$ cat src/rtl/imm_extend_pipe.sv
// imm_extend_pipe: pipelined immediate generator for the decode stage.
// A beat is extended at accept time, then held in an output register (OR)
// backed by a one-entry skid register (SK). The registered in_ready signal
// means a stall from execute never reaches the producer combinationally.
// Optional build macro: IMM_ZIMM_EN. When it is defined, ImmSrc=101 selects
// the CSR zimm format. When it is not defined, 101 is treated as illegal.
module imm_extend_pipe #(
  parameter int XLEN  = 32,
  parameter int TAG_W = 5
) (
  input  logic             clk,
  input  logic             rst_n,
  input  logic             flush,
  input  logic             in_valid,
  output logic             in_ready,
  input  logic [24:0]      Imm,
  input  logic [2:0]       ImmSrc,
  input  logic [TAG_W-1:0] in_tag,
  output logic             out_valid,
  input  logic             out_ready,
  output logic [XLEN-1:0]  Imm_Ext,
  output logic [TAG_W-1:0] out_tag,
  output logic             illegal
);

  // One pipeline entry: the extended immediate, its tag and its illegal flag.
  typedef struct packed {
    logic [XLEN-1:0]  data;
    logic [TAG_W-1:0] tag;
    logic             ill;
  } beat_t;

  // Returns {illegal, immediate}. Imm[24] is instr[31], so it is the sign bit
  // for every signed format.
  function automatic logic [XLEN:0] extend_imm(input logic [24:0] imm,
                                               input logic [2:0]  src);
    logic [XLEN:0] res;
    logic          s;
    s = imm[24];
    case (src)
      3'b000:  res = {1'b0, {(XLEN-12){s}}, imm[24:13]};
      3'b001:  res = {1'b0, {(XLEN-12){s}}, imm[24:18], imm[4:0]};
      3'b010:  res = {1'b0, {(XLEN-12){s}}, imm[0], imm[23:18], imm[4:1], 1'b0};
      // imm[24] is bit 31 of the result, replicated above it on wide XLEN.
      3'b011:  res = {1'b0, {(XLEN-31){s}}, imm[23:5], 12'h000};
      3'b100:  res = {1'b0, {(XLEN-20){s}}, imm[12:5], imm[13], imm[23:14], 1'b0};
`ifdef IMM_ZIMM_EN
      3'b101:  res = {1'b0, {(XLEN-5){1'b0}}, imm[12:8]};
`else
      3'b101:  res = {1'b1, {XLEN{1'b0}}};
`endif
      default: res = {1'b1, {XLEN{1'b0}}};
    endcase
    return res;
  endfunction

  beat_t         or_beat_r;
  beat_t         sk_beat_r;
  logic          or_valid_r;
  logic          sk_valid_r;
  logic          in_ready_r;

  beat_t         new_beat_s;
  beat_t         or_beat_nxt_s;
  beat_t         sk_beat_nxt_s;
  logic          or_valid_nxt_s;
  logic          sk_valid_nxt_s;
  logic          accept_s;
  logic          or_load_s;
  logic [XLEN:0] ext_s;

  // Extend the incoming beat and decide whether the output register may load.
  always_comb begin
    ext_s           = extend_imm(Imm, ImmSrc);
    new_beat_s.data = ext_s[XLEN-1:0];
    new_beat_s.tag  = in_tag;
    new_beat_s.ill  = ext_s[XLEN];
    accept_s        = in_valid & in_ready_r;
    or_load_s       = ~or_valid_r | out_ready;
  end

  // Next-state steering between OR and SK. SK drains first to keep FIFO order.
  always_comb begin
    or_valid_nxt_s = or_valid_r;
    sk_valid_nxt_s = sk_valid_r;
    or_beat_nxt_s  = or_beat_r;
    sk_beat_nxt_s  = sk_beat_r;
    if (or_load_s) begin
      if (sk_valid_r) begin
        or_valid_nxt_s = 1'b1;
        or_beat_nxt_s  = sk_beat_r;
        sk_valid_nxt_s = accept_s;
        if (accept_s) begin
          sk_beat_nxt_s = new_beat_s;
        end else begin
          sk_beat_nxt_s = sk_beat_r;
        end
      end else begin
        or_valid_nxt_s = accept_s;
        sk_valid_nxt_s = 1'b0;
        if (accept_s) begin
          or_beat_nxt_s = new_beat_s;
        end else begin
          or_beat_nxt_s = or_beat_r;
        end
      end
    end else begin
      // OR is holding a stalled beat; an accepted beat parks in SK.
      if (accept_s) begin
        sk_valid_nxt_s = 1'b1;
        sk_beat_nxt_s  = new_beat_s;
      end else begin
        sk_valid_nxt_s = sk_valid_r;
      end
    end
  end

  // Pipeline state register: reset clears everything, flush kills valid bits only.
  always_ff @(posedge clk) begin
    if (!rst_n) begin
      or_valid_r <= 1'b0;
      sk_valid_r <= 1'b0;
      in_ready_r <= 1'b1;
      or_beat_r  <= '0;
      sk_beat_r  <= '0;
    end else if (flush) begin
      or_valid_r <= 1'b0;
      sk_valid_r <= 1'b0;
      in_ready_r <= 1'b1;
    end else begin
      or_valid_r <= or_valid_nxt_s;
      sk_valid_r <= sk_valid_nxt_s;
      in_ready_r <= ~sk_valid_nxt_s;
      or_beat_r  <= or_beat_nxt_s;
      sk_beat_r  <= sk_beat_nxt_s;
    end
  end

  assign in_ready  = in_ready_r;
  assign out_valid = or_valid_r;
  assign Imm_Ext   = or_beat_r.data;
  assign out_tag   = or_beat_r.tag;
  assign illegal   = or_beat_r.ill;

endmodule

$ cat config.mk
export PLATFORM = ihp-sg13g2
export DESIGN_NAME = imm_extend_pipe
export DESIGN_NICKNAME = d
export VERILOG_FILES = /design/src/rtl/imm_extend_pipe.sv
export SDC_FILE = /design/constraint.sdc
export NUM_CORES = 1
export LEC_CHECK = 0
export BUFFER_PORTS_ARGS = -buffer_cell sg13g2_buf_2
export CAP_MARGIN = 20
export CORE_MARGIN = 18
export CORE_UTILIZATION = 50
export CTS_CLUSTER_DIAMETER = 150
export DETAILED_ROUTE_END_ITERATION = 10
export PLACE_DENSITY = 0.75
export RECOVER_POWER = 100
export SLEW_MARGIN = 10
export SYNTH_ARGS = -nofsm -noshare
export SYNTH_HDL_FRONTEND = slang
export SYNTH_SLANG_ARGS = --single-unit
$ cat constraint.sdc
create_clock -name clk -period 1 [get_ports clk]
set_input_delay 0 -clock clk [delete_from_list [all_inputs] [get_ports clk]]
set_output_delay 0 -clock clk [all_outputs]
set_load 0.03 [all_outputs]
$ cat ihp-sg13g2_excerpts/config.mk
# From ihp-sg13g2/config.mk (excerpt)
# A value set with ?= is a default, which the design's own settings replace.
export DONT_USE_CELLS += \
sg13g2_lgcp_1 \
sg13g2_sighold \
sg13g2_slgcp_1 \
sg13g2_dfrbp_2
export CORE_MARGIN ?= 17.5
export PLACE_DENSITY ?= 0.65
export MIN_ROUTING_LAYER    ?= Metal2
export MAX_ROUTING_LAYER    ?= Metal5
$ cat ihp-sg13g2_excerpts/tech.lef
# From ihp-sg13g2/lef/sg13g2_tech.lef (excerpt)
LAYER Metal1
  TYPE ROUTING ;
  DIRECTION HORIZONTAL ;
  PITCH 0.42 ;
  WIDTH 0.16 ;
END Metal1
LAYER Metal2
  TYPE ROUTING ;
  DIRECTION VERTICAL ;
  PITCH 0.48 ;
  WIDTH 0.20 ;
END Metal2
LAYER Metal3
  TYPE ROUTING ;
  DIRECTION HORIZONTAL ;
  PITCH 0.42 ;
  WIDTH 0.20 ;
END Metal3
LAYER Metal4
  TYPE ROUTING ;
  DIRECTION VERTICAL ;
  PITCH 0.48 ;
  WIDTH 0.20 ;
END Metal4
LAYER Metal5
  TYPE ROUTING ;
  DIRECTION HORIZONTAL ;
  PITCH 0.42 ;
  WIDTH 0.20 ;
END Metal5
# From ihp-sg13g2/lef/sg13g2_stdcell.lef (excerpt)
SITE CoreSite
  CLASS CORE ;
  SIZE 0.48 BY 3.78 ;
END CoreSite
$ cat ihp-sg13g2_excerpts/setRC.tcl
# From ihp-sg13g2/setRC.tcl (excerpt)
# Resistance in kohm and capacitance in pF, per um of wire. Final timing uses extracted values instead.
set_layer_rc -layer Metal2 -resistance 2.53519E-03 -capacitance 1.69121E-04
set_layer_rc -layer Metal3 -resistance 1.54329E-03 -capacitance 1.82832E-04
set_layer_rc -layer Metal4 -resistance 6.31424E-04 -capacitance 1.66454E-04
set_layer_rc -layer Metal5 -resistance 6.84051E-04 -capacitance 8.57431E-05
set_wire_rc -signal -resistance 2.07259E-03 -capacitance 1.73072E-04
set_wire_rc -clock -resistance 2.48603E-03 -capacitance 1.44812E-04
$ cat ihp-sg13g2_excerpts/cells.lib
/* Parts of the Liberty data used for synthesis and timing (excerpt, values as in the source).
   Cells: for some kinds of gate, the type with the most total area after synthesis of run 1. It
   also covers part of the worst setup path after layout of run 1. Delay tables are given for some
   arcs of that path. Where several tables fit an arc's edges, the slowest sets its delay; tables
   that set no delay on this path are left out. Other cells, attributes and tables are omitted. */
/* ihp-sg13g2/lib/sg13g2_stdcell_typ_1p20V_25C.lib */
library (sg13g2_stdcell_typ_1p20V_25C) {
  delay_model : table_lookup;
  capacitive_load_unit (1,pf);
  leakage_power_unit : "1pW";
  time_unit : "1ns";
  voltage_unit : "1V";
  nom_temperature : 25;
  nom_voltage : 1.2;
  operating_conditions (sg13g2_stdcell_typ_1p20V_25C) {
    process : 1;
    temperature : 25;
    voltage : 1.2;
  }
  lu_table_template (TIMING_DELAY_7x7ds1) {
    variable_1 : input_net_transition;
    variable_2 : total_output_net_capacitance;
  }
  cell (sg13g2_buf_2) {
    area : 9.072;
    pin (X) {
      direction : "output";
      function : "A";
      timing () {
        related_pin : "A";
        timing_sense : positive_unate;
        timing_type : combinational;
        cell_rise (TIMING_DELAY_7x7ds1) {
          index_1 ("0.0186, 0.0966, 0.174, 0.3294, 0.6408, 1.263, 2.5074");
          index_2 ("0.001, 0.0468, 0.078, 0.1296, 0.216, 0.36, 0.6");
          values ( \
            "0.0560683, 0.126202, 0.169967, 0.241918, 0.362315, 0.562233, 0.895548", \
            "0.0935084, 0.164723, 0.20844, 0.280341, 0.400506, 0.601202, 0.934418", \
            "0.117733, 0.190429, 0.234213, 0.306203, 0.42641, 0.626761, 0.960431", \
            "0.152792, 0.229717, 0.272788, 0.344359, 0.46425, 0.664215, 0.997503", \
            "0.200937, 0.287749, 0.330368, 0.401223, 0.520785, 0.719891, 1.05289", \
            "0.26609, 0.368462, 0.411913, 0.48229, 0.601108, 0.800279, 1.13212", \
            "0.354724, 0.48041, 0.528316, 0.600564, 0.719995, 0.917843, 1.24889" \
          );
        }
      }
    }
    pin (A) {
      direction : "input";
      capacitance : 0.00261926;
    }
  }
  cell (sg13g2_dfrbpq_1) {
    area : 48.9888;
    cell_leakage_power : 510.516;
    pin (Q) {
      direction : "output";
      function : "IQ";
    }
    pin (CLK) {
      direction : "input";
      capacitance : 0.00276968;
    }
    pin (D) {
      direction : "input";
      capacitance : 0.00141962;
    }
    pin (RESET_B) {
      direction : "input";
      capacitance : 0.00508666;
    }
    ff (IQ,IQN) {
      clear : "RESET_B'";
      clocked_on : "CLK";
      next_state : "D";
    }
  }
  cell (sg13g2_mux2_1) {
    area : 18.144;
    cell_leakage_power : 246.339;
    pin (X) {
      direction : "output";
      function : "(!S*A0)+(S*A1)";
    }
    pin (A0) {
      direction : "input";
      capacitance : 0.00278055;
    }
    pin (A1) {
      direction : "input";
      capacitance : 0.00288461;
    }
    pin (S) {
      direction : "input";
      capacitance : 0.00505031;
    }
  }
  cell (sg13g2_o21ai_1) {
    area : 9.072;
    cell_leakage_power : 126.64;
    pin (Y) {
      direction : "output";
      function : "!((A1+A2)*B1)";
      timing () {
        related_pin : "B1";
        timing_sense : negative_unate;
        timing_type : combinational;
        when : "(!A1 * A2)";
        cell_rise (TIMING_DELAY_7x7ds1) {
          index_1 ("0.0186, 0.0966, 0.174, 0.3294, 0.6408, 1.263, 2.5074");
          index_2 ("0.001, 0.0234, 0.039, 0.0648, 0.108, 0.18, 0.3");
          values ( \
            "0.0262113, 0.103863, 0.156151, 0.242507, 0.386914, 0.627693, 1.0289", \
            "0.049992, 0.147256, 0.200681, 0.287231, 0.43188, 0.672791, 1.0747", \
            "0.0625123, 0.18345, 0.241251, 0.329751, 0.474512, 0.715363, 1.11694", \
            "0.0802571, 0.241576, 0.311932, 0.411152, 0.56194, 0.803997, 1.20556", \
            "0.103777, 0.328262, 0.421662, 0.547293, 0.722422, 0.979961, 1.38616", \
            "0.13537, 0.446501, 0.576663, 0.744918, 0.972709, 1.28196, 1.72688", \
            "0.176977, 0.604649, 0.788552, 1.02673, 1.33513, 1.7471, 2.29607" \
          );
        }
      }
    }
    pin (A1) {
      direction : "input";
      capacitance : 0.00337155;
    }
    pin (A2) {
      direction : "input";
      capacitance : 0.0033406;
    }
    pin (B1) {
      direction : "input";
      capacitance : 0.00320963;
    }
  }
}
# --- The excerpt's cells in the synthesized netlist of run 1 ---
synth_cell_usage:
  columns: ["cell_type", "n", "total_area_um2"]
  rows:
  - ["dfrbpq_1", 79, 3870.1]
  - ["o21ai_1", 74, 671.3]
  - ["mux2_1", 29, 526.2]
  - ["buf_2", 23, 208.7]
  - ["types not in the excerpt (25)", 273, 2529.2]
  - ["all cells", 478, 7805.5]

# --- Worst setup path after layout of run 1, arc by arc ---
# Loads are pin plus wire capacitance. Wire resistance can move a delay away from a plain table lookup.
layout_path_start:
  path_type: "reg-to-reg"
  launch_clk_at_ns: 0.3305
layout_path_arcs:
  columns: ["cell_type", "pins", "edges", "input_wire_delay_ns", "input_transition_ns", "output_load_pF", "arc_delay_ns", "t_out_ns"]
  rows:
  - ["dfrbpq_2", "CLK->Q", "rise->rise", 0.0000, 0.0329, 0.0150, 0.1962, 0.5267]
  - ["a21oi_2", "A2->Y", "rise->fall", 0.0001, 0.0435, 0.0151, 0.0805, 0.6073]
  - ["nor3_2", "B->Y", "fall->rise", 0.0001, 0.0648, 0.0142, 0.1387, 0.7461]
  - ["buf_2", "A->X", "rise->rise", 0.0002, 0.1222, 0.0306, 0.1476, 0.8939]
  - ["buf_8", "A->X", "rise->rise", 0.0003, 0.0735, 0.0579, 0.1042, 0.9984]
  - ["mux2_1", "S->X", "rise->fall", 0.0015, 0.0426, 0.0046, 0.1595, 1.1595]
  - ["o21ai_1", "B1->Y", "fall->rise", 0.0000, 0.0398, 0.0051, 0.0480, 1.2074]
layout_capture:
  arrival_ns: 1.2075
  required_time_ns: 1.1974
  path_slack_ns: -0.0101

==> impl_metrics.py, run 1 <==
metrics = {
    "sta": {
        "setup-violations-final": 1,
        "maxSlewViolCount": 0,
        "rsz0062_at_grt": "true",
        "period_share": 1.01,
        "setup_tns_ns": -0.0101,
        "finClkSkew_ns": 0.00879,
        "maxSlewHeadroom": 0.882,
        "tightest_slew_ns": 0.296,
        "hold_violations": 0,
        "period_minus_slack_ns": 1.01,
        "fanout_violations": 1,
        "timing.fmax_mhz": 990,
        "setup_ws_ns": -0.0101,
    },
    "synth": {
        "synth_comb_area_leader": "simple AND/OR/NAND/NOR gates",
        "synth_xor_area_frac": 0,
        "synth_warnings": 1,
        "yosysSeqAreaShare": 0.496,
        "synth_mux_area_frac": 0.0674,
        "ys_seq_elements": 79,
        "synthCells": 478,
        "synth-simple-area-share": 0.189,
        "syn_area_per_cell_um2": 16.3,
        "synth_compound_area_frac": 0.169,
        "synth_cell_types": 29,
        "syn-cell-area_um2": 7810,
    },
    "drt": {
        "via_per_inst": 5.72,
        "drt_iter0_markers": 278,
        "dr_total_vias": 4140,
        "wl_per_cell_um": 23.0,
        "wl_metal2_mm": 9.14,
        "drt-pass1-iter-count": 5,
        "drtAntennaViolNets": 0,
        "drc_errors": 0,
        "wl_metal3_mm": 6.94,
        "wl_mm": 16.7,
        "wl_metal4_um": 598,
    },
    "clocking": {
        "cts_tree": "built",
        "cts-htree-levels": 4,
        "clock_path_buffers": 2,
        "cts_buffers": 17,
        "clockRootBuffer": "buf_4",
        "insertion_delay_ns": 0.34,
        "clk_pin_slew_ns": 0.03,
        "clock-sinks": 79,
    },
    "pwr": {
        "power_density_nw_per_um2": 708,
        "ir_drop_uv": 8210,
        "p_leak_nw": 364,
    },
    "grt": {
        "antenna_found_initial": 0,
        "grt_pass1_vias": 4162,
        "overflow": 0,
        "grt_pass1_wl_mm": 26.3,
        "grt_max_degree": 17,
        "grt.total_usage": 0.0875,
    },
    "floorplan": {
        "dieArea_um2": 25900,
        "coreArea_um2": 15000,
        "ioPinCount": 78,
        "die_h_um": 161,
        "initial_core_util": 0.519,
        "rows": 32,
        "die_w_um": 161,
        "tap_cells": 0,
    },
    "critical_path": {
        "crit_family": "buffers and inverters",
        "crit_buf_inv": 2,
        "crit_path_cell_trace": "a21oi_2 > nor3_2 > buf_2 > buf_8 > mux2_1 > o21ai_1",
        "start_kind": "register",
        "slowest_delay_ns": 0.20,
        "crit_arrival_ns": 1.21,
        "cpMaxStageDelayCell": "dfrbpq_2",
        "crit_required_ns": 1.20,
        "path_max_fanout": 8,
        "cp-end-kind": "register",
        "crit_type": "reg -> reg",
    },
    "final_layout": {
        "postLayoutCoreUtil": 0.694,
        "fin_area_um2": 10400,
        "syn2layout_area_growth_pct": 33.7,
        "fillCellCount": 697,
        "fin_cells": 724,
        "antenna_cells": 0,
        "nNetsFinal": 749,
        "drive_gt1_frac": 0.203,
    },
    "status": {
        "status": "finished, violations left",
        "violations": "max-fanout violations, negative setup slack",
    },
    "placement": {
        "io_buffers": 77,
        "dpl.hpwl_mm": 12.7,
        "place_area_um2": 9290,
        "placed_cells": 660,
        "gp_congestion": 0.539,
    },
    "job": {
        "maxCapViolCount": 0,
    },
    "min_path": {
        "worstHoldPathType": "in -> reg",
    },
}
==> logic make-up (layout without fill, tap and decap cells) <==
kind of cell | count (synthesis) | count (layout)
DFF | 79 | 79
muxes | 29 | 29
buffers and inverters | 64 | 232
and+or+nand+nor | 166 | 166
AOI/OAI and AO/OA | 139 | 139
other | 1 | 79
==> layer usage <==
metal,global-route usage,up-vias,share of wire
Metal1,-,2131,-
Metal2,0.230,1883,0.55
Metal3,0.131,122,0.42
Metal4,0.00105,4,0.036
Metal5,0,-,0.00054
==> sequential cells by signal, summed over array words and instances, names as in the netlist <==
name and flops:
in_ready 1, sk_beat_r 38, out_valid 1, sk_valid_r 1, illegal 1, Imm_Ext 32
out_tag 5
==> stage by stage <==
| step | hold slack [ns] | total power (W) | worst slack (ns) |
|---|---|---|---|
| after floorplan | 0.105 | 0.00485 | -0.00343 |
| after global placement | 0.180 | 0.00507 | 0.000737 |
| after detailed placement | 0.181 | 0.00509 | -0.0458 |
| after CTS | 0.00614 | 0.00739 | -0.00747 |
| after global routing | 0.00761 | 0.00762 | -0.0471 |
| final | 0.0123 | 0.00739 | -0.0101 |
==> worst paths after layout <==
check	start	end	slack, ns	cells after the start
worst max-delay path	in_ready	Imm_Ext[2]	-0.01	6
worst min-delay path	Imm[15]	Imm_Ext[22]	0.01	3
worst max register to register	in_ready	Imm_Ext[2]	-0.01	6
worst min register to register	Imm_Ext[25]	Imm_Ext[25]	0.29	2
==> layout by cell type (no fill, tap or decap), drive strengths merged, types with 2 or more instances in the layout <==
master       synthesis  final
o21ai               74     74
inv                 16     17
and3                 8      8
nor2b                2      2
mux2                29     29
nand2b              10     10
dlygate4sd3          0     22
nor2                19     19
or2                  9      9
nand3               40     40
a21oi               55     55
tiehi                1     79
nand3b               4      4
nand2               45     45
buf                 48    193
a21o                 2      2
nor3                19     19
nor4                 8      8
a221oi               7      7
dfrbpq              79     79
==> layout make-up <==
class / count / area, um2 / share of cell area
clock inverters: 1 / 5.44 / 0.000521
repair buffers: 184 / 2050 / 0.197
inverters: 16 / 88.9 / 0.00852
flip-flops and latches: 79 / 3880 / 0.371
tie cells: 79 / 573 / 0.0549
multi-input cells: 334 / 3350 / 0.321
clock buffers: 31 / 494 / 0.0473
==> synth_stat cells <==
| library cell | instances | area (um2) |
|---|---|---|
| mux2_1 | 29 | 526 |
| nor3_2 | 2 | 32.7 |
| tiehi | 1 | 7.26 |
| nor2_2 | 1 | 10.9 |
| a21oi_1 | 53 | 481 |
| nor2b_1 | 2 | 18.1 |
| nor4_1 | 8 | 87.1 |
| buf_1 | 13 | 94.3 |
| or3_1 | 1 | 12.7 |
| nand3b_1 | 4 | 50.8 |
| and2_1 | 1 | 9.07 |
| a21oi_2 | 2 | 29.0 |
| buf_4 | 7 | 102 |
| or2_1 | 9 | 81.6 |
| nand2_1 | 44 | 319 |
| nand2_2 | 1 | 10.9 |
| buf_2 | 23 | 209 |
| nand3_1 | 40 | 363 |
| inv_1 | 16 | 87.1 |
| o21ai_1 | 74 | 671 |
| a221oi_1 | 7 | 102 |
| nor2_1 | 18 | 131 |
| a21o_1 | 2 | 25.4 |
| nor3_1 | 17 | 154 |
| buf_8 | 5 | 118 |
| a22oi_1 | 1 | 10.8 |
| nand2b_1 | 10 | 90.7 |
| dfrbpq_1 | 79 | 3870 |
| and3_1 | 8 | 102 |
==> worst reg2reg max path, stage by stage (launching register included) <==
cell and delay (ns):
dfrbpq_2 0.20, a21oi_2 0.08, nor3_2 0.14, buf_2 0.15, buf_8 0.10, mux2_1 0.16, o21ai_1 0.05
==> power breakdown <==
group / internal (W) / switching, W
registers: 0.00438 / 0.0000289
logic: 0.000319 / 0.000405
clock network: 0.00137 / 0.000890
==> what timing repair did <==
action,CTS,global route
endpoints found under the setup margin,34,64
pin swaps,5,12
setup buffers,8,3
hold buffers,22,0
hold endpoints to repair,51,0
cloned,0,0
gates resized for setup,11,26
No activity file was read; power rests on OpenSTA's default activity.
==> run 2, diff against run 1 <==
PLACE_DENSITY = 0.76   (was 0.75)
==> impl_metrics.py, run 2 (synthesis results as in run 1) <==
metrics = {
    "status": {
        "status": "finished, violations left",
        "violations": "max-fanout violations, negative setup slack",
    },
    "final_layout": {
        "layout_commonest_cell": "buf_1",
        "antenna_cells": 0,
        "syn2layout_area_growth_pct": 37.6,
        "fin_area_um2": 10700,
        "largest_reg_flops": 38,
        "fillCellCount": 685,
        "drive_gt1_frac": 0.172,
        "largest_register": "sk_beat_r",
        "nNetsFinal": 756,
        "postLayoutCoreUtil": 0.714,
        "final_cell_mix": "buf_1, tiehi, dfrbpq_1",
    },
    "sta": {
        "tightest_slew_ns": 0.270,
        "rsz0062_at_grt": "true",
        "fanout_violations": 1,
        "timing.fmax_mhz": 973,
        "finClkSkew_ns": 0.00232,
        "maxSlewViolCount": 0,
        "period_minus_slack_ns": 1.03,
        "hold_violations": 0,
        "setup_ws_ns": -0.0279,
        "period_share": 1.03,
        "setup-violations-final": 26,
        "maxSlewHeadroom": 0.892,
    },
    "critical_path": {
        "r2r_end": "Imm_Ext[26]",
        "regToRegSetupSlack_ns": -0.03,
        "r2r_cells": 6,
        "crit_required_ns": 1.20,
        "start_kind": "register",
        "crit_type": "reg -> reg",
        "cp-end-kind": "register",
        "path_max_fanout": 5,
        "worstReg2RegStart": "in_ready",
        "crit_arrival_ns": 1.23,
    },
    "min_path": {
        "whs_endpoint": "sk_beat_r[10]",
        "min_from": "Imm[4]",
        "worstHoldPathType": "in -> reg",
        "hold_depth": 5,
    },
    "floorplan": {
        "rows": 32,
        "ioPinCount": 78,
        "initial_core_util": 0.519,
        "die_w_um": 161,
        "die_h_um": 161,
        "coreArea_um2": 15000,
        "dieArea_um2": 25900,
        "tap_cells": 0,
    },
    "drt": {
        "drtAntennaViolNets": 0,
        "drt_iter0_markers": 270,
        "wl_mm": 17.5,
        "drc_errors": 0,
        "drt-pass1-iter-count": 5,
        "via_per_inst": 5.74,
        "dr_total_vias": 4198,
        "wl_per_cell_um": 23.9,
    },
    "grt": {
        "grt.total_usage": 0.0887,
        "grt_util_metal2": 0.243,
        "grt_pass1_wl_mm": 26.5,
        "grt_pass1_vias": 4092,
        "grtUsagemetal3": 0.125,
        "grt_util_metal4": 0.000527,
        "busiest_layer": "Metal2",
        "antenna_found_initial": 0,
        "grt_max_degree": 17,
        "overflow": 0,
    },
    "job": {
        "maxCapViolCount": 0,
    },
    "clocking": {
        "clk_pin_slew_ns": 0.04,
        "clockRootBuffer": "buf_4",
        "cts_tree": "built",
        "clock-sinks": 79,
        "cts-htree-levels": 4,
        "cts_buffers": 17,
        "insertion_delay_ns": 0.33,
        "clock_path_buffers": 2,
    },
    "pwr": {
        "seqPwrFrac": 0.593,
        "ir_drop_uv": 12500,
        "pwr-share-comb": 0.104,
        "clock_power_share": 0.304,
        "p_switching_w": 0.00135,
        "p_int_w": 0.00609,
        "p_sw_frac": 0.181,
        "power_density_nw_per_um2": 693,
        "p_leak_nw": 350,
    },
    "placement": {
        "dpl_worst_slack_ns": -0.0744,
        "dpl.hpwl_mm": 13.1,
        "gp_congestion": 0.542,
        "io_buffers": 77,
        "place_area_um2": 9350,
    },
}
## run 2: per-stage QoR
| step | instances | setup TNS, ns | total power [W] | hold slack, ns |
|---|---|---|---|---|
| 2_1_floorplan | 556 | -0.00649 | 0.00485 | 0.105 |
| 3_3_place_gp | 665 | -0.00171 | 0.00507 | 0.181 |
| 3_5_place_dp | 665 | -0.354 | 0.00509 | 0.186 |
| 4_1_cts | 723 | -0.00607 | 0.00741 | 0.0144 |
| 5_1_grt | 731 | -2.70 | 0.00769 | 0.0164 |
| 6_report | 731 | -0.296 | 0.00744 | 0.0179 |
## run 2: cell type report
type	instances	area, um2	area share
multi-input cells	334	3380	0.315
clock buffers	31	494	0.0459
inverters	16	88.9	0.00828
clock inverters	1	5.44	0.000507
repair buffers	191	2330	0.217
tie cells	79	573	0.0534
flip-flops and latches	79	3870	0.361
## run 2: how the worst max path moves through the flow
stage	end	startpoint	slack [ns]	cells past startpoint
final	Imm_Ext[26]	in_ready	-0.03	6
after global routing	Imm_Ext[26]	in_ready	-0.07	6
after detailed placement	out_tag[1]	in_ready	-0.07	6
after CTS	out_tag[1]	in_ready	-0.006	6
after floorplan	Imm_Ext[18]	in_ready	-0.003	7
after global placement	out_tag[0]	in_ready	-0.002	6
## run 2: critical path, stage by stage (launching register included)
cell and delay [ns]:
dfrbpq_2 0.20, a21oi_2 0.07, buf_2 0.09, or3_2 0.24
buf_8 0.11, or2_1 0.10, o21ai_1 0.09
## run 2: repair_timing
action                                  4_1_cts  5_1_grt
endpoints found under the setup margin       44       65
endpoints found under the hold margin        47        0
pin swaps                                     4       28
resized for setup                            12       55
setup buffers                                 5        8
hold buffers                                 21        0
## run 2: routing by layer
layer	wire length, um	share of wire
Metal4	761	0.044
Metal5	0	0
Metal2	9850	0.56
Metal3	6880	0.39
## run 2: power groups by stage
stage          registers [W]  clock network (W)  logic [W]
2_1_floorplan        0.00451                  0   0.000341
3_3_place_gp         0.00445                  0   0.000614
3_5_place_dp         0.00446                  0   0.000632
4_1_cts              0.00441            0.00230   0.000697
5_1_grt              0.00441            0.00244   0.000834
6_report             0.00441            0.00226   0.000771
==> run 3, diff against run 2 <==
CORE_MARGIN = 20   (was 18)
RECOVER_POWER = unset   (was 100)
SETUP_SLACK_MARGIN = 0.5   (was unset)
==> impl_metrics.py, run 3 (synthesis results as in run 1) <==
metrics = {
    "placement": {
        "io_buffers": 77,
        "dpl.hpwl_mm": 13.2,
        "dpl_worst_slack_ns": -0.00586,
        "placed_cells": 666,
        "gp_congestion": 0.554,
    },
    "final_layout": {
        "syn2layout_area_growth_pct": 52.7,
        "layout_commonest_cell": "buf_1",
        "drive_gt1_frac": 0.302,
        "fin_cells": 771,
        "nNetsFinal": 796,
        "largest_reg_flops": 38,
        "final_cell_mix": "buf_1, buf_8, tiehi",
        "antenna_cells": 0,
        "postLayoutCoreUtil": 0.793,
        "largest_register": "sk_beat_r",
        "fillCellCount": 577,
    },
    "min_path": {
        "worstHoldPathType": "in -> reg",
    },
    "sta": {
        "period_share": 1.04,
        "rsz0062_at_grt": "true",
        "whs_ns": -0.0112,
        "setup-violations-final": 23,
        "tightest_slew_ns": 0.283,
        "maxSlewHeadroom": 0.887,
        "maxSlewViolCount": 0,
        "finClkSkew_ns": 0.00485,
        "period_minus_slack_ns": 1.04,
        "hold_violations": 4,
        "fanout_violations": 1,
        "timing.fmax_mhz": 961,
        "setup_ws_ns": -0.0411,
    },
    "critical_path": {
        "crit_family": "buffers and inverters",
        "crit_buf_inv": 2,
        "path_max_fanout": 7,
        "start_kind": "register",
        "slowest_delay_ns": 0.20,
        "cp-end-kind": "register",
        "crit_path_cell_trace": "a21oi_2 > nor3_2 > buf_8 > buf_2 > mux2_1 > o21ai_1",
        "crit_type": "reg -> reg",
        "cpMaxStageDelayCell": "dfrbpq_2",
        "crit_arrival_ns": 1.24,
        "crit_required_ns": 1.20,
    },
    "grt": {
        "overflow": 0,
        "grt_max_degree": 17,
        "antenna_found_initial": 0,
        "grt_pass1_wl_mm": 29.4,
        "grt.total_usage": 0.0966,
        "grt_pass1_vias": 4389,
    },
    "floorplan": {
        "die_w_um": 165,
        "die_h_um": 165,
        "dieArea_um2": 27200,
        "ioPinCount": 78,
        "initial_core_util": 0.519,
        "tap_cells": 0,
        "rows": 32,
        "coreArea_um2": 15000,
    },
    "pwr": {
        "p_leak_nw": 317,
        "finalPower_w": 0.00762,
        "power_density_nw_per_um2": 639,
        "ir_drop_uv": 8330,
    },
    "drt": {
        "dr_total_vias": 4491,
        "drt_iter0_markers": 312,
        "drc_errors": 0,
        "drtAntennaViolNets": 0,
        "wl_mm": 19.9,
        "via_per_inst": 5.82,
        "wl_per_cell_um": 25.8,
        "drt-pass1-iter-count": 4,
    },
    "clocking": {
        "clockRootBuffer": "buf_4",
        "ctsHoldBuffers": 21,
        "clock_path_buffers": 2,
        "cts_tree": "built",
        "clock-sinks": 79,
        "insertion_delay_ns": 0.34,
        "clk_pin_slew_ns": 0.03,
        "cts_buffers": 17,
        "cts-htree-levels": 4,
    },
    "status": {
        "status": "finished, violations left",
        "violations": "negative hold slack, max-fanout violations, negative setup slack",
    },
    "job": {
        "maxCapViolCount": 0,
    },
}
[run 3: changes by cell type in the layout (fill, tap and decap cells not counted), sizes merged]
cell	before	now
buf	201	241
[run 3: final timing paths]
check                     start       endpoint  slack, ns  cells past startpoint
hold / removal            rst_n    Imm_Ext[28]      -0.01                      4
hold reg to reg   sk_beat_r[15]  sk_beat_r[15]       0.30                      2
setup / recovery       in_ready    Imm_Ext[11]      -0.04                      6
setup reg to reg       in_ready    Imm_Ext[11]      -0.04                      6
[run 3: layer usage]
layer / part of all wire / vias to the layer above / GRT usage / wire length (um)
Metal3: 0.39 / 156 / 0.135 / 7730
Metal5: 0 / - / 0 / 0
Metal4: 0.049 / 0 / 0.00135 / 981
Metal2: 0.56 / 2102 / 0.266 / 11200
Metal1: - / 2233 / - / -
[run 3: report_power, final]
| part | internal, W | switching [W] |
|---|---|---|
| clock | 0.00137 | 0.000885 |
| sequential | 0.00440 | 0.0000450 |
| combinational | 0.000466 | 0.000460 |
[run 3: final cells by class]
class,instances,area (um2),area share
clock inverter,1,5.44,0.000457
timing repair buffer,231,3320,0.278
tie,79,573,0.0481
clock buffer,31,494,0.0414
sequential,79,3940,0.331
inverter,16,92.5,0.00776
multi-input combinational,334,3490,0.293
[run 3: timing repair]
item,4_1_cts,5_1_grt
setup endpoints to repair,119,119
resized for setup,176,19
setup buffers,42,10
hold endpoints to repair,48,4
pin swaps,18,18
gates cloned,0,0
[run 3: through the flow]
step	setup TNS (ns)	instance area, um2
after floorplan	-0.00435	8670
after global placement	0	9450
after detailed placement	-0.00795	9450
after CTS	0	11700
after global routing	-2.30	11900
final	-0.414	11900
[run 3: worst register-to-register path: cells and delay by family (launching register included)]
family	cells	stage delay (ns)
compound gates	2	0.14
buf+inv	2	0.23
flops	1	0.20
mux	1	0.15
simple gates	1	0.18
